<file path="src/rtl/cpu_mc_pkg.sv">
// ============================================================================
// Module      : cpu_mc_pkg
// Description : Shared types and encodings for the multi-cycle RV32I-subset core
// Revision    : 1.0 - initial release
// ============================================================================
`default_nettype none

package cpu_mc_pkg;

    typedef enum logic [2:0] {
        S_FETCH   = 3'd0,
        S_DECODE  = 3'd1,
        S_EXECUTE = 3'd2,
        S_MEM     = 3'd3,
        S_WB      = 3'd4,
        S_HALT    = 3'd5
    } state_e;

    typedef enum logic {
        ALU_ADD = 1'b0,
        ALU_SUB = 1'b1
    } alu_op_e;

    typedef enum logic [1:0] {
        IMM_I = 2'd0,
        IMM_S = 2'd1,
        IMM_B = 2'd2
    } imm_fmt_e;

    localparam logic [6:0] C_OPC_OP     = 7'b0110011;
    localparam logic [6:0] C_OPC_OP_IMM = 7'b0010011;
    localparam logic [6:0] C_OPC_LOAD   = 7'b0000011;
    localparam logic [6:0] C_OPC_STORE  = 7'b0100011;
    localparam logic [6:0] C_OPC_BRANCH = 7'b1100011;

    localparam logic [2:0] C_F3_ADD = 3'b000;
    localparam logic [2:0] C_F3_LW  = 3'b010;
    localparam logic [2:0] C_F3_SW  = 3'b010;
    localparam logic [2:0] C_F3_BEQ = 3'b000;
    localparam logic [2:0] C_F3_BNE = 3'b001;

    localparam logic [6:0] C_F7_ADD = 7'b0000000;
    localparam logic [6:0] C_F7_SUB = 7'b0100000;

    // 32-bit sign-extended immediate; callers widen it to the datapath width
    function automatic logic [31:0] imm32(input imm_fmt_e fmt, input logic [31:0] ir);
        logic [31:0] v;
        case (fmt)
            IMM_S:   v = {{20{ir[31]}}, ir[31:25], ir[11:7]};
            IMM_B:   v = {{19{ir[31]}}, ir[31], ir[7], ir[30:25], ir[11:8], 1'b0};
            default: v = {{20{ir[31]}}, ir[31:20]};
        endcase
        return v;
    endfunction

endpackage

`default_nettype wire

</file>
<file path="src/rtl/mc_regfile.sv">
// ============================================================================
// Module      : mc_regfile
// Description : 32-entry register file, two async reads, one sync write, x0=0
// Revision    : 1.0 - initial release
// ============================================================================
`default_nettype none

module mc_regfile #(
    parameter int DATA_WIDTH = 32
) (
    input  logic                  clk,
    input  logic                  rst,
    input  logic [4:0]            rs1_addr,
    input  logic [4:0]            rs2_addr,
    output logic [DATA_WIDTH-1:0] rs1_data,
    output logic [DATA_WIDTH-1:0] rs2_data,
    input  logic                  we,
    input  logic [4:0]            rd_addr,
    input  logic [DATA_WIDTH-1:0] rd_data,
    output logic [DATA_WIDTH-1:0] a0
);

    logic [DATA_WIDTH-1:0] r_regs [32];

    always_ff @(posedge clk) begin
        if (rst) begin
            for (int i = 0; i < 32; i++) begin
                r_regs[i] <= '0;
            end
        end else if (we && (rd_addr != 5'd0)) begin
            r_regs[rd_addr] <= rd_data;
        end
    end

    assign rs1_data = (rs1_addr == 5'd0) ? '0 : r_regs[rs1_addr];
    assign rs2_data = (rs2_addr == 5'd0) ? '0 : r_regs[rs2_addr];
    assign a0       = r_regs[10];

endmodule

`default_nettype wire

</file>
<file path="src/rtl/cpu_multicycle.sv">
// ============================================================================
// Module      : cpu_multicycle
// Description : Multi-cycle RV32I-subset core with shared ALU and memory port
// Revision    : 1.0 - initial release
// ============================================================================
`default_nettype none

module cpu_multicycle
    import cpu_mc_pkg::*;
#(
    parameter int                    DATA_WIDTH = 32,
    parameter logic [DATA_WIDTH-1:0] RESET_PC   = '0,
    parameter int                    CNT_WIDTH  = 32
) (
    input  logic                  clk,
    input  logic                  rst,
    output logic                  mem_req,
    output logic                  mem_we,
    output logic [DATA_WIDTH-1:0] mem_addr,
    output logic [DATA_WIDTH-1:0] mem_wdata,
    input  logic [DATA_WIDTH-1:0] mem_rdata,
    input  logic                  mem_valid,
    output logic [DATA_WIDTH-1:0] a0,
    output logic                  halted,
    output logic [CNT_WIDTH-1:0]  retired
);

    state_e                r_state, w_state_nxt;
    logic [DATA_WIDTH-1:0] r_pc, w_pc_nxt;
    logic [31:0]           r_ir, w_ir_nxt;
    logic [DATA_WIDTH-1:0] r_a, w_a_nxt;
    logic [DATA_WIDTH-1:0] r_b, w_b_nxt;
    logic [DATA_WIDTH-1:0] r_imm, w_imm_nxt;
    logic [DATA_WIDTH-1:0] r_res, w_res_nxt;
    logic                  r_mem_req, w_req_nxt;
    logic                  r_mem_we, w_we_nxt;
    logic [DATA_WIDTH-1:0] r_mem_addr, w_addr_nxt;
    logic [DATA_WIDTH-1:0] r_mem_wdata, w_wdata_nxt;
    logic                  r_halted, w_halt_nxt;
    logic [CNT_WIDTH-1:0]  r_retired;
    logic                  w_retire;

    logic [6:0]            w_opc;
    logic [2:0]            w_f3;
    logic [6:0]            w_f7;
    logic                  w_legal;
    imm_fmt_e              w_fmt;
    alu_op_e               w_alu_op;
    logic [DATA_WIDTH-1:0] w_alu_b, w_alu_y;
    logic [DATA_WIDTH-1:0] w_pc4, w_target, w_br_pc;
    logic                  w_taken;
    logic [DATA_WIDTH-1:0] w_rs1_data, w_rs2_data;

    assign w_opc = r_ir[6:0];
    assign w_f3  = r_ir[14:12];
    assign w_f7  = r_ir[31:25];

    mc_regfile #(.DATA_WIDTH(DATA_WIDTH)) u_regfile (
        .clk      (clk),
        .rst      (rst),
        .rs1_addr (r_ir[19:15]),
        .rs2_addr (r_ir[24:20]),
        .rs1_data (w_rs1_data),
        .rs2_data (w_rs2_data),
        .we       (r_state == S_WB),
        .rd_addr  (r_ir[11:7]),
        .rd_data  (r_res),
        .a0       (a0)
    );

    always_comb begin
        w_legal = 1'b0;
        w_fmt   = IMM_I;
        case (w_opc)
            C_OPC_OP:     w_legal = (w_f3 == C_F3_ADD) && ((w_f7 == C_F7_ADD) || (w_f7 == C_F7_SUB));
            C_OPC_OP_IMM: w_legal = (w_f3 == C_F3_ADD);
            C_OPC_LOAD:   w_legal = (w_f3 == C_F3_LW);
            C_OPC_STORE: begin
                w_legal = (w_f3 == C_F3_SW);
                w_fmt   = IMM_S;
            end
            C_OPC_BRANCH: begin
                w_legal = (w_f3 == C_F3_BEQ) || (w_f3 == C_F3_BNE);
                w_fmt   = IMM_B;
            end
            default:      w_legal = 1'b0;
        endcase
    end

    // One ALU serves R-type, ADDI and load/store address generation
    assign w_alu_op = ((w_opc == C_OPC_OP) && (w_f7 == C_F7_SUB)) ? ALU_SUB : ALU_ADD;
    assign w_alu_b  = (w_opc == C_OPC_OP) ? r_b : r_imm;
    assign w_alu_y  = (w_alu_op == ALU_SUB) ? (r_a - w_alu_b) : (r_a + w_alu_b);

    assign w_pc4    = r_pc + DATA_WIDTH'(4);
    assign w_target = r_pc + r_imm;
    assign w_taken  = (w_f3 == C_F3_BEQ) ? (r_a == r_b) : (r_a != r_b);
    assign w_br_pc  = w_taken ? w_target : w_pc4;

    always_comb begin
        w_state_nxt = r_state;
        w_pc_nxt    = r_pc;
        w_ir_nxt    = r_ir;
        w_a_nxt     = r_a;
        w_b_nxt     = r_b;
        w_imm_nxt   = r_imm;
        w_res_nxt   = r_res;
        w_req_nxt   = r_mem_req;
        w_we_nxt    = r_mem_we;
        w_addr_nxt  = r_mem_addr;
        w_wdata_nxt = r_mem_wdata;
        w_halt_nxt  = r_halted;
        w_retire    = 1'b0;
        case (r_state)
            S_FETCH: begin
                // Only the first fetch after reset arrives here with no request pending
                if (!r_mem_req) begin
                    w_req_nxt  = 1'b1;
                    w_we_nxt   = 1'b0;
                    w_addr_nxt = r_pc;
                end else if (mem_valid) begin
                    w_ir_nxt    = mem_rdata[31:0];
                    w_req_nxt   = 1'b0;
                    w_state_nxt = S_DECODE;
                end
            end
            S_DECODE: begin
                w_a_nxt   = w_rs1_data;
                w_b_nxt   = w_rs2_data;
                w_imm_nxt = DATA_WIDTH'(signed'(imm32(w_fmt, r_ir)));
                if (w_legal) begin
                    w_state_nxt = S_EXECUTE;
                end else begin
                    w_state_nxt = S_HALT;
                    w_halt_nxt  = 1'b1;
                end
            end
            S_EXECUTE: begin
                case (w_opc)
                    C_OPC_LOAD, C_OPC_STORE: begin
                        if (w_alu_y[1:0] != 2'b00) begin
                            w_state_nxt = S_HALT;
                            w_halt_nxt  = 1'b1;
                        end else begin
                            w_state_nxt = S_MEM;
                            w_req_nxt   = 1'b1;
                            w_we_nxt    = (w_opc == C_OPC_STORE);
                            w_addr_nxt  = w_alu_y;
                            w_wdata_nxt = (w_opc == C_OPC_STORE) ? r_b : '0;
                        end
                    end
                    C_OPC_BRANCH: begin
                        if (w_taken && (w_target[1:0] != 2'b00)) begin
                            w_state_nxt = S_HALT;
                            w_halt_nxt  = 1'b1;
                        end else begin
                            w_pc_nxt    = w_br_pc;
                            w_retire    = 1'b1;
                            w_state_nxt = S_FETCH;
                            w_req_nxt   = 1'b1;
                            w_we_nxt    = 1'b0;
                            w_addr_nxt  = w_br_pc;
                        end
                    end
                    default: begin
                        w_res_nxt   = w_alu_y;
                        w_state_nxt = S_WB;
                    end
                endcase
            end
            S_MEM: begin
                if (r_mem_req && mem_valid) begin
                    w_req_nxt = 1'b0;
                    w_we_nxt  = 1'b0;
                    if (r_mem_we) begin
                        w_pc_nxt    = w_pc4;
                        w_retire    = 1'b1;
                        w_state_nxt = S_FETCH;
                        w_req_nxt   = 1'b1;
                        w_addr_nxt  = w_pc4;
                    end else begin
                        w_res_nxt   = DATA_WIDTH'(signed'(mem_rdata[31:0]));
                        w_state_nxt = S_WB;
                    end
                end
            end
            S_WB: begin
                w_pc_nxt    = w_pc4;
                w_retire    = 1'b1;
                w_state_nxt = S_FETCH;
                w_req_nxt   = 1'b1;
                w_we_nxt    = 1'b0;
                w_addr_nxt  = w_pc4;
            end
            default: begin
                w_state_nxt = S_HALT;
                w_req_nxt   = 1'b0;
                w_we_nxt    = 1'b0;
                w_halt_nxt  = 1'b1;
            end
        endcase
    end

    always_ff @(posedge clk) begin
        if (rst) begin
            r_state     <= S_FETCH;
            r_pc        <= RESET_PC;
            r_ir        <= '0;
            r_a         <= '0;
            r_b         <= '0;
            r_imm       <= '0;
            r_res       <= '0;
            r_mem_req   <= 1'b0;
            r_mem_we    <= 1'b0;
            r_mem_addr  <= '0;
            r_mem_wdata <= '0;
            r_halted    <= 1'b0;
            r_retired   <= '0;
        end else begin
            r_state     <= w_state_nxt;
            r_pc        <= w_pc_nxt;
            r_ir        <= w_ir_nxt;
            r_a         <= w_a_nxt;
            r_b         <= w_b_nxt;
            r_imm       <= w_imm_nxt;
            r_res       <= w_res_nxt;
            r_mem_req   <= w_req_nxt;
            r_mem_we    <= w_we_nxt;
            r_mem_addr  <= w_addr_nxt;
            r_mem_wdata <= w_wdata_nxt;
            r_halted    <= w_halt_nxt;
            if (w_retire) begin
                r_retired <= r_retired + CNT_WIDTH'(1);
            end
        end
    end

    assign mem_req   = r_mem_req;
    assign mem_we    = r_mem_we;
    assign mem_addr  = r_mem_addr;
    assign mem_wdata = r_mem_wdata;
    assign halted    = r_halted;
    assign retired   = r_retired;

endmodule

`default_nettype wire

</file>
<file path="config.mk">
export PLATFORM = ihp-sg13g2
export DESIGN_NAME = cpu_multicycle
export DESIGN_NICKNAME = d
export VERILOG_FILES = /design/src/rtl/cpu_mc_pkg.sv /design/src/rtl/mc_regfile.sv /design/src/rtl/cpu_multicycle.sv
export SDC_FILE = /design/constraint.sdc
export NUM_CORES = 2
export LEC_CHECK = 0
export ABC_AREA = 1
export BUFFER_PORTS_ARGS = -buffer_cell sg13g2_buf_2
export CAP_MARGIN = 10
export CORE_ASPECT_RATIO = 1.1
export CORE_UTILIZATION = 50
export CTS_CLUSTER_DIAMETER = 100
export DETAILED_ROUTE_END_ITERATION = 12
export GPL_TIMING_DRIVEN = 1
export HOLD_SLACK_MARGIN = 0.15
export PLACE_DENSITY_LB_ADDON = 0.05
export SLEW_MARGIN = 20
export SYNTH_ARGS = -nofsm -noshare
export SYNTH_HDL_FRONTEND = slang
export SYNTH_SLANG_ARGS = --single-unit
</file>
<file path="constraint.sdc">
create_clock -name clk -period 4 [get_ports clk]
set_input_delay 0.4 -clock clk [delete_from_list [all_inputs] [get_ports clk]]
set_output_delay 0.4 -clock clk [all_outputs]
set_load 0.02 [all_outputs]
</file>
---- After elaboration in Yosys (flattened, before gate mapping) ----
Memory sizes are Yosys's and may differ from the RTL's. A register that Yosys moved wholly into a read port is not among the register bits.
Index checks and enable logic that the tools add are counted.
word-level totals
  flip-flop bits (word level) ............. 275
  bits in writable memories ............... 1024
  bits of input ports ..................... 35
  memories kept ........................... 1
memories
  memory            depth  width  read ports  clocked after Yosys merged registers in  wr ports  line              RTL
  u_regfile.r_regs  32     32     3           2                                        32        mc_regfile.sv:23  logic [DATA_WIDTH-1:0] r_regs [32];
cells by class
  add/sub/neg operators ................... 5
  equality and inequality tests ........... 31
  multiplexer cells ....................... 68
  bitwise gates (word level) .............. 3
  reductions and logical operators ........ 31
operator list
  kind                                                              number
  32-bit 2-to-1 mux                                                 16
  32-bit case mux with 2 select lines                               2
  32-bit case mux with 4 select lines                               1
  32-bit case mux with 3 select lines                               1
  32-bit adder                                                      2
  32-bit by 1-bit adder with 32-bit output (second input constant)  1
  32-bit by 3-bit adder with 32-bit output (second input constant)  1
  32-bit == test                                                    1
  32-bit != test                                                    1
  32-bit OR reduction                                               1
  32-bit subtractor                                                 1
  5-bit 2-to-1 mux                                                  5
  1-bit 2-to-1 mux                                                  24
  12-bit case mux with 2 select lines                               1
  7-bit by 6-bit == test with 1-bit output (second input constant)  3
  3-bit 2-to-1 mux                                                  7
  2-bit != test (second input constant)                             10
  3-bit != test (second input constant)                             5
  3-bit case mux with 5 select lines                                1
  5-bit AND reduction                                               3
  5-bit zero test                                                   2
  3-bit by 2-bit == test with 1-bit output (second input constant)  3
  3-bit AND reduction                                               3
  1-bit case mux with 4 select lines                                2
  other kinds (26)                                                  41

---- Depth between registers and ports, before layout ----
  depth in word-level cells ............... 8
  mapped depth ............................ 45
  mapped depth without buffers ............ 42

---- Modules after synthesis ----
A second synthesis with hierarchy kept.
second synthesis, totals
  cell total of the unflattened synthesis .. 10121
  area total of the unflattened synthesis .. 138777.1 um^2
modules (own cells, without submodules)
  module          instances  cells each  area an instance (um^2)  sequential area each (um^2)
  mc_regfile      1          7651        105397.9                 48596.9
  cpu_multicycle  1          2470        33379.2                  13471.9

---- Worst setup path after synthesis ----
OpenSTA, ideal clock, no wires.
  path type ............................... flip-flop to flip-flop
  start ................................... register r_b[22]
  end ..................................... register r_retired[29], in the netlist retired[29]
  setup time .............................. 0.121 ns
  arrival ................................. 3.428 ns
  slack ................................... 0.451 ns
  stages on the path, launching flop included .. 41
  buffers on the path ..................... 5
  period minus slack after synthesis ...... 3.549 ns
  cells stage by stage .................... dfrbpq_1 > buf_8 > xor2_1 > nor3_1 > nand3_1 > nor4_2 > nand2b_1 > nand2b_2 > nand2_2 > buf_8 > nand3_1 > nand2_2 > nand2_2 > nand2_2 > nor2_2 > nand2_2 > nor2b_1 > nand2_1 > (+5 left out) > and2_1 > buf_4 > nand2_2 > nor2b_1 > nand2_2 > nor2b_2 > nand2_2 > nor2b_2 > nand2_2 > nor2b_1 > and2_1 > buf_4 > and3_1 > buf_4 > nand4_1 > nor4_1 > nor2_1 > nor2_1
RTL lines
  item                    line                   RTL
  from (decl)             cpu_multicycle.sv:32   logic [DATA_WIDTH-1:0] r_b, w_b_nxt;
  from (signal assigned)  cpu_multicycle.sv:224  r_b <= w_b_nxt;
  to (signal assigned)    cpu_multicycle.sv:233  r_retired <= r_retired + CNT_WIDTH'(1);
  to (decl)               cpu_multicycle.sv:40   logic [CNT_WIDTH-1:0] r_retired;

---- Worst setup path in the final report ----
  start ................................... register r_ir[2]
  end ..................................... register r_mem_addr[29], in the netlist mem_addr[29]
between the ends
  word-level cells in the longest chain between the ends .. 7
  elaborated cells on any way between the ends .. 19
  those cells by class .................... add/sub (2); eq/ne (7); mux (6); reduce/logical (4)
RTL lines
  item                                                                        line                                        RTL
  from (decl)                                                                 cpu_multicycle.sv:30                        logic [31:0] r_ir, w_ir_nxt;
  from (signal assigned)                                                      cpu_multicycle.sv:222                       r_ir <= w_ir_nxt;
  7-bit by 6-bit == test with 1-bit output                                    cpu_multicycle.sv:91, cpu_multicycle.sv:92
  32-bit 2-to-1 mux or 1-bit logical AND (tied branches)                      cpu_multicycle.sv:92, cpu_multicycle.sv:91
  32-bit adder (tied with other cells)                                        cpu_multicycle.sv:93                        assign w_alu_y = (w_alu_op == ALU_SUB) ? (r_a - w_alu_b) : (r_a + w_alu_b);
  32-bit 2-to-1 mux                                                           cpu_multicycle.sv:93
  32-bit 2-to-1 mux or 2-bit nonzero test (tied branches)                     cpu_multicycle.sv:141                       if (w_alu_y[1:0] != 2'b00) begin
  32-bit case mux with 2 select lines or 3-bit != test (tied branches)        -
  32-bit case mux with 4 select lines or 7-bit AND reduction (tied branches)  -
  to (signal assigned)                                                        cpu_multicycle.sv:229                       r_mem_addr <= w_addr_nxt;
  to (decl)                                                                   cpu_multicycle.sv:37                        logic [DATA_WIDTH-1:0] r_mem_addr, w_addr_nxt;
Several ways; a longest one is shown, not always the timed one. The select of a mux whose other input is x is not followed.
A chain may end at the register's enable or synchronous reset.

==> results by group <==
Synth
  • Mapped Cells: 9,589
  • Synth Cell Area: 0.134 mm2
  • Synth Warn #: 1
  • Syn Area/Cell: 14.0 um2
  • Post-synth top area cell: dfrbpq_1
  • Share of Yosys cell area claimed by the top area cell type: 0.466
  • Netlist cell types: 41
  • Yosys reg bits: 1,277
  • Sequential-to-total area share from yosys stat: 0.466
  • Ranking of synthesized cells by area: dfrbpq_1 47%, o21ai_1 12%, nand2_1 8.9%, a21oi_1 7.0%, buf_1 4.9%

Finish
  • Share of cells above drive strength 1: 0.0535
  • N_diodes: 0
  • Most common cell after layout, fill and taps aside: o21ai_1
  • Final core occ: 0.585
  • Multi-input logic area: 0.0583 mm2
  • Finished Layout Cells: 11,600
  • Most frequent cells in the layout: 1,768 x o21ai_1, 1,617 x nand2_1, 1,277 x tiehi
  • Area delta synth->final: 16.3%
  • Fillers: 15,000
  • Fin area: 0.156 mm2
  • Sequential cell area: 0.0626 mm2
  • Nets: 11,600

Hold path
  • Hold crit path type: input pin to register

Floorplanning
  • Die width: 529 um
  • Initial Util: 0.503
  • Tap cells: 0
  • I/O pin total: 166
  • Die Ht: 578 um
  • Core Box Area: 0.267 mm2
  • Die Area: 0.306 mm2
  • Row cnt: 143

Timing
  • Tmin final: 3.81 ns
  • Final setup vio count: 0
  • Fin. Hold Viols: 0
  • Worst relative slew slack: 0.617
  • Fin. max-slew vios: 0
  • Unrepaired setup endpoints after global routing: true
  • Highest clock rate: 263 MHz
  • Least-Margin Pin Slew: 0.960 ns
  • Period utilization: 0.952
  • Layout Skew: 0.0115 ns
  • Max-fanout violation count: 1
  • Final worst slack: 0.191 ns

Placement
  • Pre-CTS setup slack: -0.123 ns
  • Routability Congestion: 0.545
  • Placed wire-length estimate: 340,000 um
  • IO Port Bufs: 165
  • Post-DP Area: 0.145 mm2
  • Inst Count DP: 11,300

Route
  • DRT iter0 DRCs: 7,429
  • Drt wl/cell: 37.4 um
  • Post-DR vias/cell: 6.66
  • Final wirelength: 433,000 um
  • DR WL Metal4: 41,500 um
  • Drt pass-1 iters: 5
  • Final ANT Viol Nets: 0
  • Vias: 77,000
  • Metal3 Wirelength: 198,000 um
  • Metal2 WL: 190,000 um
  • DR DRC count: 0

Setup path
  • CP Launch Type: register
  • CP max-delay cell: dfrbpq_2
  • Max FO, Critical Path: 5
  • Worst Path Buf+Inv: 5
  • Max incr delay on CP: 0.21 ns
  • Kind of critical path: register to register
  • Arr. time, crit path: 4.12 ns
  • Worst Setup End Kind: register
  • Worst Path Required: 4.31 ns
  • CP delay by family, top: simple AND/OR/NAND/NOR gates

Global route
  • Initial antenna violation count: 3
  • GRT overflow: 0
  • First-pass GRT wire length: 608,000 um
  • Vias in the first global route: 72,400
  • GRT Util Overall: 0.176
  • Largest net degree at the start of global routing: 17

Run status
  • Status: finished, violations left
  • Failing checks: fanout limit

Power and ir drop
  • Pleak: 7570 nW
  • Worst VDD drop: 21.7 mV
  • Tot Pwr: 0.0349 W
  • Pwr/cell area: 223 mW/mm2

Clock tree
  • Clock root buffer: buf_16
  • Htree depth: 5
  • Maximum buffer depth of the clock tree: 4
  • Clk slew on worst S/H paths: 0.02 ns
  • TritonCTS buffer count: 209
  • CTS tree: done
  • Clock Latency Late Sink: 0.45 ns
  • CTS sink count: 1,277

Job
  • Max Cap Viol: 0
[power by group]
group	internal (W)	switching, W	total [W]
clock network	0.00761	0.00413	0.0117
registers	0.0175	0.000137	0.0176
logic	0.00154	0.00391	0.00545
total	0.0267	0.00818	0.0349
[path summary, 6_finish.rpt]
check	start	endpoint	slack (ns)	cells after the start
hold reg to reg	u_regfile.r_regs[26][24]	u_regfile.r_regs[26][24]	0.29	2
hold / removal	mem_rdata[16]	register	0.26	3
setup reg to reg	r_ir[2]	mem_addr[29]	0.19	33
setup / recovery	r_ir[2]	mem_addr[29]	0.19	33
[worst register-to-register path: cells and delay by family (launching register included)]
kind,cells,stage delay (ns)
and+or+nand+nor,25,2.60
DFF,1,0.21
buffers and inverters,5,0.41
xor gates and xnor gates,1,0.20
AOI/OAI and AO/OA,2,0.28
[synthesized netlist by cell type, drive strengths merged]
| cell type | number |
|---|---|
| a22oi | 151 |
| mux2 | 1 |
| and4 | 1 |
| nor4 | 26 |
| nand2 | 1675 |
| nand3b | 28 |
| and3 | 9 |
| xor2 | 51 |
| o21ai | 1768 |
| a221oi | 296 |
| a21o | 40 |
| or2 | 5 |
| and2 | 32 |
| xnor2 | 94 |
| buf | 1005 |
| tiehi | 1 |
| nor2b | 55 |
| or3 | 1 |
| nand3 | 381 |
| dfrbpq | 1277 |
| a21oi | 1044 |
| nand4 | 27 |
| inv | 853 |
| nor2 | 434 |
| nand2b | 152 |
| nor3 | 182 |
[timing repair]
action	in CTS	in global routing
pin swaps	4	47
setup endpoints to repair	4	41
resized for setup	2	63
hold buffers	26	0
hold endpoints to repair	33	0
setup buffers	5	67
gates cloned	0	0
[layout make-up]
| cell class | instances | share of cell area |
|---|---|---|
| Timing Repair Buffer | 1491 | 0.0749 |
| Multi-Input combinational cell | 6453 | 0.374 |
| Tie cell | 1277 | 0.0594 |
| Inverter | 853 | 0.0301 |
| Sequential cell | 1277 | 0.401 |
| Clock buffer | 209 | 0.0608 |
| Clock inverter | 3 | 0.000105 |
[through the flow]
step	hold slack [ns]	setup TNS (ns)
3_3_place_gp	0.278	0
4_1_cts	0.150	0
5_1_grt	0.170	-0.527
3_5_place_dp	0.281	-0.213
2_1_floorplan	0.268	0
6_report	0.259	0
[logic make-up (layout without fill, tap and decap cells)]
family | Yosys count | count (layout) | synth area share
flip-flops | 1277 | 1277 | 0.466
other | 1 | 1277 | 0.0000541
AND/OR/NAND/NOR | 3008 | 3008 | 0.179
buffers and inverters | 1858 | 2556 | 0.100
XOR/XNOR | 145 | 145 | 0.0157
AO/OA/AOI/OAI | 3299 | 3299 | 0.238
multiplexers | 1 | 1 | 0.000135
[layer usage]
layer | share of wire | global-route usage | vias to the layer above
Metal5 | 0.0072 | 0.00275 | -
Metal4 | 0.096 | 0.0202 | 219
Metal3 | 0.46 | 0.294 | 4664
Metal2 | 0.44 | 0.397 | 36200
Metal1 | - | - | 35900
[sequential cells by signal, summed over array words and instances, names as in the netlist, named ones only]
name              count
halted                1
mem_addr             32
mem_req               1
mem_wdata            32
mem_we                1
r_a                  32
r_b                  32
r_imm                13
r_ir                 32
r_pc                 32
r_res                32
r_state               3
retired              32
u_regfile.r_regs    992
Power figures use the tool's default switching activity.
